==> src/rtl/cpu_clock_ctrl.sv <==
// CPU clock-enable generator: divided free run, single-step from a raw button, halt/resume.
// Latency: cpu_tick is registered, one cycle after terminal count or detected step edge; no backpressure.
module cpu_clock_ctrl #(
    parameter int unsigned DIV_FAST = 1,
    parameter int unsigned DIV_SLOW = 25000000,
    parameter int unsigned CNT_W    = 32
) (
    input  logic             clk,
    input  logic             reset,
    input  logic             run_sw,
    input  logic             fast_sel,
    input  logic             step_btn,
    input  logic             halt,
    input  logic             resume,
    output logic             cpu_tick,
    output logic             clk_led,
    output logic [1:0]       state,
    output logic [CNT_W-1:0] tick_count
);

    typedef enum logic [1:0] {
        IDLE   = 2'b00,
        RUN    = 2'b01,
        HALTED = 2'b10,
        BAD    = 2'b11
    } state_e;

    localparam logic [CNT_W-1:0] DIV_FAST_C = CNT_W'(DIV_FAST);
    localparam logic [CNT_W-1:0] DIV_SLOW_C = CNT_W'(DIV_SLOW);

    state_e           state_q, state_d;
    logic [CNT_W-1:0] div_cnt_q, div_cnt_d;
    logic [CNT_W-1:0] tick_count_q;
    logic [CNT_W-1:0] div;
    logic             tick_q, tick_d;
    logic             led_q;
    logic             sync1_q, sync2_q, prev_q;
    logic [2:0]       warm_q;
    logic             step_edge;

    assign div = fast_sel ? DIV_FAST_C : DIV_SLOW_C;

    // warm_q masks the edge detector until the synchronizer holds real samples,
    // so a button already held at reset release cannot fire a step.
    assign step_edge = sync2_q & ~prev_q & warm_q[2];

    always_comb begin
        state_d = state_q;
        if (halt) begin
            state_d = HALTED;
        end else begin
            case (state_q)
                IDLE:    if (run_sw)  state_d = RUN;
                RUN:     if (!run_sw) state_d = IDLE;
                HALTED:  if (resume)  state_d = run_sw ? RUN : IDLE;
                default: state_d = IDLE;
            endcase
        end
    end

    always_comb begin
        div_cnt_d = '0;
        tick_d    = 1'b0;
        if (state_q == RUN && state_d == RUN) begin
            if (div_cnt_q == div) begin
                tick_d = 1'b1;
            end else if (div_cnt_q < div) begin
                div_cnt_d = div_cnt_q + CNT_W'(1);
            end
        end
        if (state_q == IDLE && !halt && step_edge) begin
            tick_d = 1'b1;
        end
    end

    always_ff @(posedge clk or negedge reset) begin
        if (!reset) begin
            state_q      <= IDLE;
            div_cnt_q    <= '0;
            tick_q       <= 1'b0;
            led_q        <= 1'b0;
            tick_count_q <= '0;
            sync1_q      <= 1'b0;
            sync2_q      <= 1'b0;
            prev_q       <= 1'b0;
            warm_q       <= '0;
        end else begin
            state_q   <= state_d;
            div_cnt_q <= div_cnt_d;
            tick_q    <= tick_d;
            if (tick_d) begin
                led_q        <= ~led_q;
                tick_count_q <= tick_count_q + CNT_W'(1);
            end
            sync1_q <= step_btn;
            sync2_q <= sync1_q;
            prev_q  <= sync2_q;
            warm_q  <= {warm_q[1:0], 1'b1};
        end
    end

    assign cpu_tick   = tick_q;
    assign clk_led    = led_q;
    assign state      = state_q;
    assign tick_count = tick_count_q;

endmodule

==> config.mk <==
export PLATFORM = asap7
export DESIGN_NAME = cpu_clock_ctrl
export DESIGN_NICKNAME = d
export VERILOG_FILES = /design/src/rtl/cpu_clock_ctrl.sv
export SDC_FILE = /design/constraint.sdc
export NUM_CORES = 1
export LEC_CHECK = 0
export ABC_AREA = 1
export BUFFER_PORTS_ARGS = -buffer_cell BUFx2_ASAP7_75t_R
export CAP_MARGIN = 20
export CORE_MARGIN = 0.5
export CORE_UTILIZATION = 55
export CORNER = WC
export CTS_CLUSTER_DIAMETER = 10
export CTS_CLUSTER_SIZE = 28
export DETAILED_ROUTE_END_ITERATION = 12
export PLACE_DENSITY_LB_ADDON = 0.3
export SLEW_MARGIN = 5
export SYNTH_ARGS = -nofsm -noshare
export SYNTH_HDL_FRONTEND = slang
export SYNTH_SLANG_ARGS = --single-unit
==> constraint.sdc <==
# times in ps, capacitances in fF
create_clock -name clk -period 670 [get_ports clk]
set_input_delay 100.5 -clock clk [delete_from_list [all_inputs] [get_ports clk]]
set_output_delay 100.5 -clock clk [all_outputs]
set_load 0.5 [all_outputs]
---- Yosys cells after proc, flatten, opt, wreduce, memory -nomap -nowiden ----
Index checks and enable logic that the tools add are counted.
operators by class
  add/sub/neg operators ................... 2
  $mul .................................... 0
  reduce and logical (&&, ||, !) cells .... 5
  div/mod/pow operators ................... 0
  multiplexer cells ....................... 13
  order comparisons ....................... 1
  equal/unequal tests ..................... 4
  shift operators ......................... 0
  bitwise gates (word level) .............. 4
operators by type and width
  kind                                                                    count
  32-bit 2-to-1 mux                                                       3
  32-bit by 1-bit adder with 32-bit output (second input constant)        2
  32-bit by 25-bit equality test with 1-bit output                        1
  32-bit by 25-bit less-than comparator with 1-bit output                 1
  25-bit 2-to-1 mux                                                       1
  2-bit 2-to-1 mux                                                        4
  2-bit one-hot mux with 3 select lines                                   1
  2-bit by 1-bit equality test with 1-bit output (second input constant)  2
  1-bit 2-to-1 mux                                                        4
  1-bit logical AND                                                       3
  1-bit bitwise AND                                                       2
  2-bit equality test (second input constant)                             1
  2-bit zero test                                                         1
  1-bit inverter                                                          2
  1-bit zero test                                                         1
storage, ports and cells
  logic and storage cells ................. 38
  input port bits ......................... 7
  bits in writable memories ............... 0
  register bits after elaboration ......... 74
  bits in latches ......................... 0
  memories kept ........................... 0
  bits in read-only memories .............. 0

---- Logic depth before layout (Yosys ltp) ----
Gate-level depths: netlist of run 1.
  word-level depth ........................ 8
  mapped depth ............................ 11
  gate-level depth less buffers ........... 9

---- Worst setup path before layout of run 1 ----
Ideal clock, no wire load.
  path kind ............................... reg-to-reg
  start point ............................. register div_cnt_q[19]
  end point ............................... register tick_count_q[22], in the netlist tick_count[22]
  period minus slack after synthesis ...... 460.2 ps
  slack ................................... 209.8 ps
  data required time ...................... 633.1 ps
  setup time .............................. 36.9 ps
  arrival ................................. 423.4 ps
  stages on the path, launching flop included .. 12
  cells stage by stage .................... DFFASRHQNx1 -> NOR2x2 -> AND2x4 -> NAND2x1 -> AOI21x1 -> NAND2x1 -> NOR2x1 -> AOI21x1 -> BUFx10 -> BUFx12f -> NAND2x1 -> OAI21x1
on the way
  longest elaborated chain between the ends .. 4
ends and longest elaborated chain
  what                                              line  RTL
  start: declaration                                32    logic [CNT_W-1:0] div_cnt_q, div_cnt_d;
  start signal: assignment                          89    div_cnt_q <= div_cnt_d;
  32-bit by 25-bit equality test with 1-bit output  65    if (div_cnt_q == div) begin
  1-bit 2-to-1 mux                                  65
  1-bit 2-to-1 mux                                  64    if (state_q == RUN && state_d == RUN) begin
  1-bit 2-to-1 mux                                  71    if (state_q == IDLE && !halt && step_edge) begin
  end signal: assignment                            93    tick_count_q <= tick_count_q + CNT_W'(1);
  end: declaration                                  33    logic [CNT_W-1:0] tick_count_q;
No other way between the ends.
A chain may end at the register's enable or synchronous reset.

---- Worst setup path in the final report of run 1 ----
  start point ............................. register div_cnt_q[19]
  end point ............................... register tick_count_q[17], in the netlist tick_count[17]
Same word-level chain as after synthesis.

==> impl_metrics.py, run 1 <==
metrics = {
    "worst_setup_path": {
        "arrival_ps": 608,
        "r2r_cells": 10,
        "cp-end-kind": "flop",
        "crit_family": "simple AND/OR/NAND/NOR gates",
        "worstPathRequired_ps": 727,
        "path_max_fanout": 26,
        "reg2reg_setup_slack_ps": 119,
        "worst-path-buf-inv": 1,
        "start_kind": "flop",
        "cpPeakStageDelay_ps": 126,
        "r2r_end": "tick_count[17]",
        "critPathKind": "reg2reg",
        "cpMaxStageDelayCell": "DFFASRHQNx1",
        "cp_cell_sequence": "NOR2x2 -> AND2x4 -> NAND2x1 -> AOI21x1 -> NAND2x1 -> NOR2x1 -> AOI21x1 -> BUFx3 -> NAND2x1 -> OAI21x1",
        "critPathMostFrequentCell": "NAND2x1",
        "reg2reg_from": "div_cnt_q[19]",
    },
    "hold_path": {
        "min_to": "sync1_q",
        "min_from": "step_btn",
        "min_path_type": "in2reg",
        "min_path_cells": 2,
    },
    "global_route": {
        "grt_usage_pct": 9.547,
        "grt_max_degree": 48,
        "grt_pass1_wl_um": 1732,
        "grt_pass1_vias": 3915,
        "grt_overflow_total": 0,
    },
    "cts": {
        "cts-htree-levels": 3,
        "insertion_delay_ps": 92,
        "clock-sinks": 67,
        "cts_tree": "done",
        "cts_post_setup_buffers_inserted": 0,
        "clock_path_buffers": 2,
        "cts_root_buf": "BUFx4",
        "clkSlewWorstSetupHoldPaths_ps": 35,
        "cts_inserted_buffers": 9,
    },
    "timing": {
        "setup_viol": 0,
        "hold_viol": 0,
        "skew_ps": 6.384,
        "clock.fmax_mhz": 1815,
        "period_needed_ps": 550.9,
        "slew_headroom_pct": 24.91,
        "fin_crit_sh_pct": 82.23,
        "fin_tns_setup_ps": 0,
        "rsz0062_at_grt": "false",
        "slew_violations": 0,
        "tightest_slew_ps": 240.3,
    },
    "power": {
        "p_leak_uw": 0.7682,
        "pwr-share-comb_pct": 16.3,
        "internal_power_uw": 97.83,
        "p_seq_share_pct": 41.7,
        "ir_drop_v": 0.001327,
        "p_sw_share_pct": 34.41,
        "power.density_nw_per_um2": 2038,
        "power.share.clock_pct": 42.0,
        "p_switching_uw": 51.73,
    },
    "synth": {
        "synthCells": 461,
        "yosys_warnings": 1,
        "yosys_register_bits": 67,
        "syn_area_um2": 65.38,
        "ys_types": 30,
        "ys_seq_area_share_pct": 38.85,
        "synth_area_per_cell_um2": 0.1418,
    },
    "placement": {
        "numPortBuffers": 42,
        "globalplace.congestion": 0.5476,
        "hpwl_um": 769,
    },
    "detailed_routing": {
        "vias": 4078,
        "wl_per_cell_um": 1.520,
        "ant_nets": 0,
        "dr.pass1.iters": 2,
        "drt_iter0_drc": 65,
        "drc": 0,
        "wirelength_um": 1002,
        "viasPerCell": 6.188,
    },
    "final_layout": {
        "mostFrequentLayoutCells": "70 x NAND2x1, 68 x TIEHIx1, 67 x DFFASRHQNx1, 60 x INVx1, 55 x NOR2x1",
        "drive_above_1_share_pct": 23.66,
        "final_core_util_pct": 62.94,
        "area_delta_synth_final_pct": 12.85,
        "nets": 581,
        "num_antenna_cells": 0,
        "final_common_cell": "NAND2x1",
    },
    "floorplan": {
        "ios": 43,
        "dieWidth_um": 11.90,
        "die_area_um2": 141.7,
        "initial_core_util_pct": 55.77,
        "rows": 40,
        "chipHeight_um": 11.90,
        "coreArea_um2": 117.2,
    },
    "job": {
        "maxCapViolCount": 0,
    },
    "outcome": {
        "status": "finished clean",
    },
}
cell usage after synthesis, drive strengths merged:
cell	n	area, um^2
OA21	2	0.2041
DFFASRHQN	67	25.40
BUF	14	2.187
NOR3	15	2.406
XOR2	36	5.788
TIEHI	1	0.04374
XNOR2	4	0.6415
OR3	1	0.08748
AND3	15	1.312
NAND2	71	6.269
AND4	10	1.021
OAI21	43	5.016
INV	64	2.858
NAND3	11	1.764
NOR2	60	5.540
AO21	4	0.3499
AOI211	1	0.1750
AND2	20	1.808
OR4	4	0.4082
AOI21	17	1.983
OA211	1	0.1166
flip-flops by register name, indices dropped and copies added (netlist names):
name,flops
sync2_q,1
cpu_tick,1
sync1_q,1
prev_q,1
clk_led,1
warm_q,3
state,2
div_cnt_q,25
tick_count,32
power groups by stage:
stage / combinational [uW] / sequential, uW / clock, uW
2_1_floorplan: 18.3 / 63.8 / 0
3_3_place_gp: 24.2 / 64.2 / 0
3_5_place_dp: 24.5 / 64.3 / 0
4_1_cts: 24.5 / 62.7 / 64.2
5_1_grt: 25.8 / 62.9 / 67.5
6_report: 24.5 / 62.7 / 63.1
worst max-delay path by stage:
stage / from / to / slack [ps] / depth (start not counted)
finish: div_cnt_q[19] / tick_count[17] / 119 / 10
global route: div_cnt_q[19] / tick_count[17] / 95 / 10
CTS: div_cnt_q[19] / tick_count[17] / 122 / 10
detailed placement: fast_sel / tick_count[17] / 101 / 10
global placement: fast_sel / tick_count[13] / 110 / 10
floorplan: div_cnt_q[19] / tick_count[22] / 210 / 11
logic make-up after synthesis:
logic type	Yosys count	share of synthesized area [%]
xor gates and xnor gates	40	9.835
buffers and inverters	78	7.716
other	1	0.06690
AOI/OAI and AO/OA	68	12.00
and+or+nand+nor	207	31.53
DFF	67	38.85
cell type report:
cell class	count	area (um^2)
clock inverters	5	0.4374
inverters	64	2.858
multi-input cells	315	34.89
clock buffers	11	1.196
well taps	80	2.333
flip-flops and latches	67	25.40
tie cells	68	2.974
fillers	652	43.45
repair buffers	49	3.689
routing by layer:
metal  track usage, %  vias up  wire [um]
M1                  -     1604          -
M2              22.46     2280        397
M3              18.90      162        507
M4              2.144       32         70
M5              3.526        0         28
M6                  0        0          0
M7                  0        -          0
metrics by stage:
step / total power, uW / area, um^2 / hold slack (ps) / setup WS [ps] / instances
finish: 150.3 / 73.77 / 33.02 / 119.1 / 659
CTS: 151.4 / 73.70 / 2.821 / 121.6 / 658
global route: 156.2 / 73.77 / 24.77 / 95.33 / 659
detailed placement: 88.77 / 72.07 / 69.05 / 101.3 / 642
global placement: 88.38 / 72.07 / 68.65 / 110.5 / 642
floorplan: 82.09 / 68.31 / 67.23 / 209.8 / 528
worst register-to-register path, stage by stage (launching register included):
cell,delay [ps]
DFFASRHQNx1,126
NOR2x2,49
AND2x4,42
NAND2x1,35
AOI21x1,25
NAND2x1,22
NOR2x1,32
AOI21x1,31
BUFx3,87
NAND2x1,51
OAI21x1,18
what timing repair did:
item	4_1_cts	5_1_grt
hold buffers	0	1
gates resized for setup	0	0
hold endpoints to repair	0	1
No activity file was read; power rests on OpenSTA's default activity.
==> run 2: changes to the inputs <==
--- a/config.mk
+++ b/config.mk
@@ -9,7 +9,7 @@
 export BUFFER_PORTS_ARGS = -buffer_cell BUFx2_ASAP7_75t_R
 export CAP_MARGIN = 20
 export CORE_MARGIN = 0.5
-export CORE_UTILIZATION = 55
+export CORE_UTILIZATION = 54
 export CORNER = WC
 export CTS_CLUSTER_DIAMETER = 10
 export CTS_CLUSTER_SIZE = 28
==> constraint.sdc (replaced) <==
# times in ps, capacitances in fF
create_clock -name clk -period 450 [get_ports clk]
set_input_delay 67.5 -clock clk [delete_from_list [all_inputs] [get_ports clk]]
set_output_delay 67.5 -clock clk [all_outputs]
set_load 0.5 [all_outputs]
==> run 2 against run 1 <==
  * First-iteration DRC count down 3.1%
  * Global-route usage about the same
  * Sequential share of layout area down 4.4 points
  * Clock skew down 0.97 ps
  * Register-to-register slack worse by 120 ps
  * Total power up 65%
  * Worst setup slack worse by 120 ps
  * Core utilization up 8.5 points
  * Maximum frequency up 23%
  * Critical endpoint is now tick_count[2]
  * Largest cell class unchanged
==> impl_metrics.py, run 2 (synthesis results as in run 1) <==
metrics = {
    "outcome": {
        "status": "finished clean",
    },
    "worst_setup_path": {
        "path_max_fanout": 7,
        "cpMaxStageDelayCell": "DFFASRHQNx1",
        "arrival_ps": 509,
        "crit_start": "div_cnt_q[20]",
        "critPathKind": "reg2reg",
        "cpPeakStageDelay_ps": 112,
        "reg2reg_from": "div_cnt_q[20]",
        "start_kind": "flop",
        "cp-end-kind": "flop",
        "cp_cell_sequence": "NOR2x1 -> AND2x4 -> NAND2x2 -> AOI21x1 -> NAND2x1 -> NOR2x1 -> AOI21x1 -> BUFx3 -> BUFx6f -> BUFx3 -> OAI21x1",
        "worstPathRequired_ps": 512,
    },
    "placement": {
        "place_area_um2": 77.61,
        "hpwl_um": 832,
        "post-place-ws_ps": -1.138,
        "numPortBuffers": 42,
        "placed_cells": 711,
        "globalplace.congestion": 0.5578,
    },
    "timing": {
        "fin_crit_sh_pct": 99.36,
        "tightest_slew_ps": 177.2,
        "slew_violations": 0,
        "skew_ps": 5.414,
        "period_needed_ps": 447.1,
        "clock.fmax_mhz": 2236,
        "hold_viol": 0,
        "setup_slack_ps": 2.871,
        "setup_viol": 0,
        "slew_headroom_pct": 44.63,
        "rsz0062_at_grt": "true",
    },
    "cts": {
        "cts-htree-levels": 3,
        "cts_tree": "done",
        "clock-sinks": 67,
        "clkSlewWorstSetupHoldPaths_ps": 31,
        "cts_root_buf": "BUFx4",
        "insertion_delay_ps": 90,
        "clock_path_buffers": 2,
        "cts_inserted_buffers": 9,
    },
    "power": {
        "ir_drop_v": 0.003274,
        "power.share.clock_pct": 44.7,
        "internal_power_uw": 173.7,
        "pwr-share-comb_pct": 18.1,
        "power_uw": 248.1,
        "p_sw_share_pct": 29.55,
        "p_switching_uw": 73.31,
        "p_seq_share_pct": 37.2,
        "p_leak_uw": 1.038,
        "power.density_nw_per_um2": 2932,
    },
    "detailed_routing": {
        "drt_iter0_drc": 63,
        "drc": 0,
        "wl_per_cell_um": 1.507,
        "vias": 4608,
        "wirelength_um": 1142,
        "dr.pass1.iters": 4,
        "viasPerCell": 6.079,
        "ant_nets": 0,
    },
    "final_layout": {
        "area_delta_synth_final_pct": 29.42,
        "mostFrequentLayoutCells": "113 x BUFx2, 68 x TIEHIx1, 67 x DFFASRHQNx1, 58 x INVx1, 55 x NAND2x1",
        "final_core_util_pct": 71.47,
        "fin_area_um2": 84.61,
        "instances_no_fill": 758,
        "drive_above_1_share_pct": 37.61,
        "final_common_cell": "BUFx2",
        "largest_reg_flops": 32,
        "nets": 681,
        "num_antenna_cells": 0,
        "fillCellCount": 582,
    },
    "floorplan": {
        "dieWidth_um": 12.00,
        "ios": 43,
        "die_area_um2": 144.1,
        "chipHeight_um": 12.00,
        "rows": 40,
        "initial_core_util_pct": 55.22,
        "coreArea_um2": 118.4,
    },
    "global_route": {
        "grt_overflow_total": 0,
        "grt_pass1_wl_um": 1860,
        "grt_max_degree": 37,
        "grt_usage_pct": 9.588,
        "grt_pass1_vias": 4262,
    },
    "hold_path": {
        "min_from": "halt",
        "min_path_type": "in2reg",
    },
    "job": {
        "maxCapViolCount": 0,
    },
}
## run 2: changes by cell type in the layout (fill, tap and decap cells not counted), moves of 5 or more
cell     before  now
BUFx12f       0    6
BUFx6f        1   10
NAND2x2       1   16
BUFx8         0    5
NAND2x1      70   55
BUFx3         3   18
BUFx2        46  113
## run 2: cell type report
cell class | count | area (um^2) | share of cell area, %
multi-input cells | 315 | 35.84 | 42.36
flip-flops and latches | 67 | 25.40 | 30.02
repair buffers | 149 | 13.17 | 15.56
tie cells | 68 | 2.974 | 3.515
inverters | 64 | 2.901 | 3.429
well taps | 80 | 2.333 | 2.757
clock buffers | 15 | 1.997 | 2.361
## run 2: path summary, 6_finish.rpt
path / endpoint / depth (start not counted) / slack, ps
max in group asynchronous: div_cnt_q[3] / 3 / 285
worst max register to register: tick_count[2] / 11 / 3
worst max-delay path: tick_count[2] / 11 / 3
worst min register to register: warm_q[1] / 1 / 67
worst min-delay path: state[1] / 2 / 9
min in group asynchronous: tick_count[12] / 2 / 20
## run 2: metal layers
metal	global-route usage, %	vias up	wire length [um]
M7	0	-	0
M5	3.424	0	29
M1	-	1803	-
M6	0	0	0
M2	22.81	2547	444
M3	18.99	219	588
M4	2.067	39	80
## run 2: worst max-delay path: cells and delay by family, from the launching register on
kind                   cells  cell delay (ps)
flip-flops                 1              112
buffers and inverters      3              109
AO/OA/AOI/OAI              3               69
AND/OR/NAND/NOR            5              126
## run 2: what timing repair did
item,CTS,global route
resized for setup,2,48
setup buffers,3,24
hold buffers,3,0
endpoints found under the setup margin,4,55
pin swaps,0,21
gates cloned,0,4
hold endpoints to repair,10,0
## run 2: power by group through the flow
stage / Combinational, uW / Clock [uW] / Sequential, uW
final: 44.8 / 111 / 92.3
after global routing: 47.3 / 116 / 92.4
after CTS: 41.1 / 112 / 92.2
after detailed placement: 40.5 / 0 / 94.5
after global placement: 40.1 / 0 / 94.4
after floorplan: 26.9 / 0 / 94.9
## run 2: metrics by stage
step	hold slack (ps)	setup TNS [ps]
3_3_place_gp	67.87	0
5_1_grt	5.191	-303.7
4_1_cts	8.885	-0.2668
2_1_floorplan	39.25	0
3_5_place_dp	67.64	-1.138
6_report	9.482	0
==> run 3: changes to the inputs <==
--- a/config.mk
+++ b/config.mk
@@ -9,7 +9,7 @@
 export BUFFER_PORTS_ARGS = -buffer_cell BUFx2_ASAP7_75t_R
 export CAP_MARGIN = 20
 export CORE_MARGIN = 0.5
-export CORE_UTILIZATION = 54
+export CORE_UTILIZATION = 55
 export CORNER = WC
 export CTS_CLUSTER_DIAMETER = 10
 export CTS_CLUSTER_SIZE = 28
==> constraint.sdc (replaced) <==
# times in ps, capacitances in fF
create_clock -name clk -period 520 [get_ports clk]
set_input_delay 78 -clock clk [delete_from_list [all_inputs] [get_ports clk]]
set_output_delay 78 -clock clk [all_outputs]
set_load 0.5 [all_outputs]
==> run 3 against run 2 <==
  * Combinational power decreased by 29%
  * Global-route usage hardly changed
  * Largest cell class unchanged
  * Non-clock buffer count fell by 85
  * Critical endpoint is now tick_count[18]
  * Critical path depth is 2 lower
  * Total power down 23%
  * Register-to-register slack better by 17 ps
  * Highest routed layer unchanged
==> impl_metrics.py, run 3 (synthesis results as in run 1) <==
metrics = {
    "placement": {
        "post-place-ws_ps": 13.71,
        "numPortBuffers": 42,
        "globalplace.congestion": 0.5359,
        "place_area_um2": 73.12,
        "hpwl_um": 786,
    },
    "worst_setup_path": {
        "reg2reg_setup_slack_ps": 19,
        "critPathKind": "reg2reg",
        "cpPeakStageDelay_ps": 131,
        "cp-end-kind": "flop",
        "worst-path-buf-inv": 1,
        "cpMaxStageDelayCell": "DFFASRHQNx1",
        "start_kind": "flop",
        "worstPathRequired_ps": 579,
        "cp_cell_sequence": "XOR2x1 -> NAND2x1 -> NOR2x1 -> NAND3x1 -> NOR2x1 -> AOI21x1 -> BUFx3 -> NAND2x1 -> OAI21x1",
        "path_max_fanout": 16,
        "arrival_ps": 560,
        "r2r_cells": 9,
        "crit_family": "simple AND/OR/NAND/NOR gates",
        "reg2reg_from": "div_cnt_q[0]",
        "r2r_end": "tick_count[18]",
    },
    "floorplan": {
        "rows": 40,
        "ios": 43,
        "dieWidth_um": 11.90,
        "chipHeight_um": 11.90,
        "coreArea_um2": 117.2,
        "initial_core_util_pct": 55.77,
        "die_area_um2": 141.7,
    },
    "detailed_routing": {
        "viasPerCell": 6.249,
        "drt_iter0_drc": 58,
        "ant_nets": 0,
        "wl_per_cell_um": 1.528,
        "vias": 4212,
        "wirelength_um": 1030,
        "dr.pass1.iters": 2,
        "drt-m2-wl_um": 402,
        "drc": 0,
        "route.m4.wl_um": 72,
        "m3_length_um": 531,
    },
    "timing": {
        "clock.fmax_mhz": 1998,
        "period_needed_ps": 500.5,
        "rsz0062_at_grt": "false",
        "hold_viol": 0,
        "hold_slack_ps": 9.603,
        "slew_violations": 0,
        "setup_slack_ps": 19.47,
        "fin_tns_setup_ps": 0,
        "slew_headroom_pct": 30.56,
        "tightest_slew_ps": 222.2,
        "fin_crit_sh_pct": 96.26,
        "setup_viol": 0,
        "skew_ps": 6.645,
    },
    "final_layout": {
        "nets": 596,
        "fillCellCount": 678,
        "mostFrequentLayoutCells": "70 x NAND2x1, 68 x TIEHIx1, 67 x DFFASRHQNx1, 60 x INVx1, 56 x BUFx2",
        "largest_reg_flops": 32,
        "fin_area_um2": 74.93,
        "num_antenna_cells": 0,
        "drive_above_1_share_pct": 25.59,
        "final_common_cell": "NAND2x1",
        "area_delta_synth_final_pct": 14.61,
    },
    "power": {
        "power.density_nw_per_um2": 2559,
        "p_leak_uw": 0.7935,
        "power_uw": 191.7,
        "ir_drop_v": 0.002272,
    },
    "cts": {
        "cts_tree": "done",
        "clkSlewWorstSetupHoldPaths_ps": 35,
        "cts-htree-levels": 3,
        "cts_resized": 0,
        "clock-sinks": 67,
        "clock_path_buffers": 2,
        "cts_inserted_buffers": 9,
        "insertion_delay_ps": 92,
        "cts_root_buf": "BUFx4",
    },
    "outcome": {
        "status": "finished clean",
    },
    "hold_path": {
        "min_from": "step_btn",
        "min_path_cells": 2,
        "min_to": "sync1_q",
        "min_path_type": "in2reg",
    },
    "global_route": {
        "grt_usage_pct": 9.561,
        "grt_pass1_vias": 4046,
        "grt_pass1_wl_um": 1746,
        "grt_overflow_total": 0,
        "grt_max_degree": 46,
    },
    "job": {
        "maxCapViolCount": 0,
    },
}
## run 3: power by group
group | leakage [uW] | internal, uW | switching (uW)
Clock | 0.0256 | 33.7 | 45.6
Sequential | 0.127 | 76.2 | 4.35
Combinational | 0.640 | 14.2 | 16.9
## run 3: cell type report
type	count	area (um^2)	area share [%]
well taps	80	2.333	3.113
multi-input cells	315	34.89	46.57
clock buffers	10	1.094	1.459
clock inverters	6	0.4811	0.6421
repair buffers	64	4.899	6.538
tie cells	68	2.974	3.970
flip-flops and latches	67	25.40	33.90
inverters	64	2.858	3.814
## run 3: how the worst max path moves through the flow
stage                        from        endpoint  slack [ps]  depth (start not counted)
floorplan           div_cnt_q[19]  tick_count[22]          60                         11
CTS                 div_cnt_q[19]  tick_count[18]          18                         10
detailed placement       fast_sel   tick_count[1]          14                         11
global route         div_cnt_q[0]   tick_count[1]           2                          9
finish               div_cnt_q[0]  tick_count[18]          19                          9
global placement         fast_sel  tick_count[13]          20                         11
## run 3: through the flow
stage	instances	util, %
after floorplan	528	-
after global placement	655	62.38
after detailed placement	655	62.38
after CTS	672	63.78
after global routing	674	63.92
final	674	63.92
## run 3: what timing repair did
action,in CTS,in global routing
setup endpoints to repair,0,7
endpoints found under the hold margin,1,0
hold buffers,1,0
setup buffers,0,2
## run 3: routing by layer
layer  global-route usage (%)  vias to the layer above  share of wire [%]
M1                          -                     1634                  -
M2                      22.14                     2365                 39
M3                      19.45                      183                 52
M4                      2.636                       30                7.0
M5                      2.689                        0                2.1
M6                          0                        0                  0
M7                          0                        -                  0
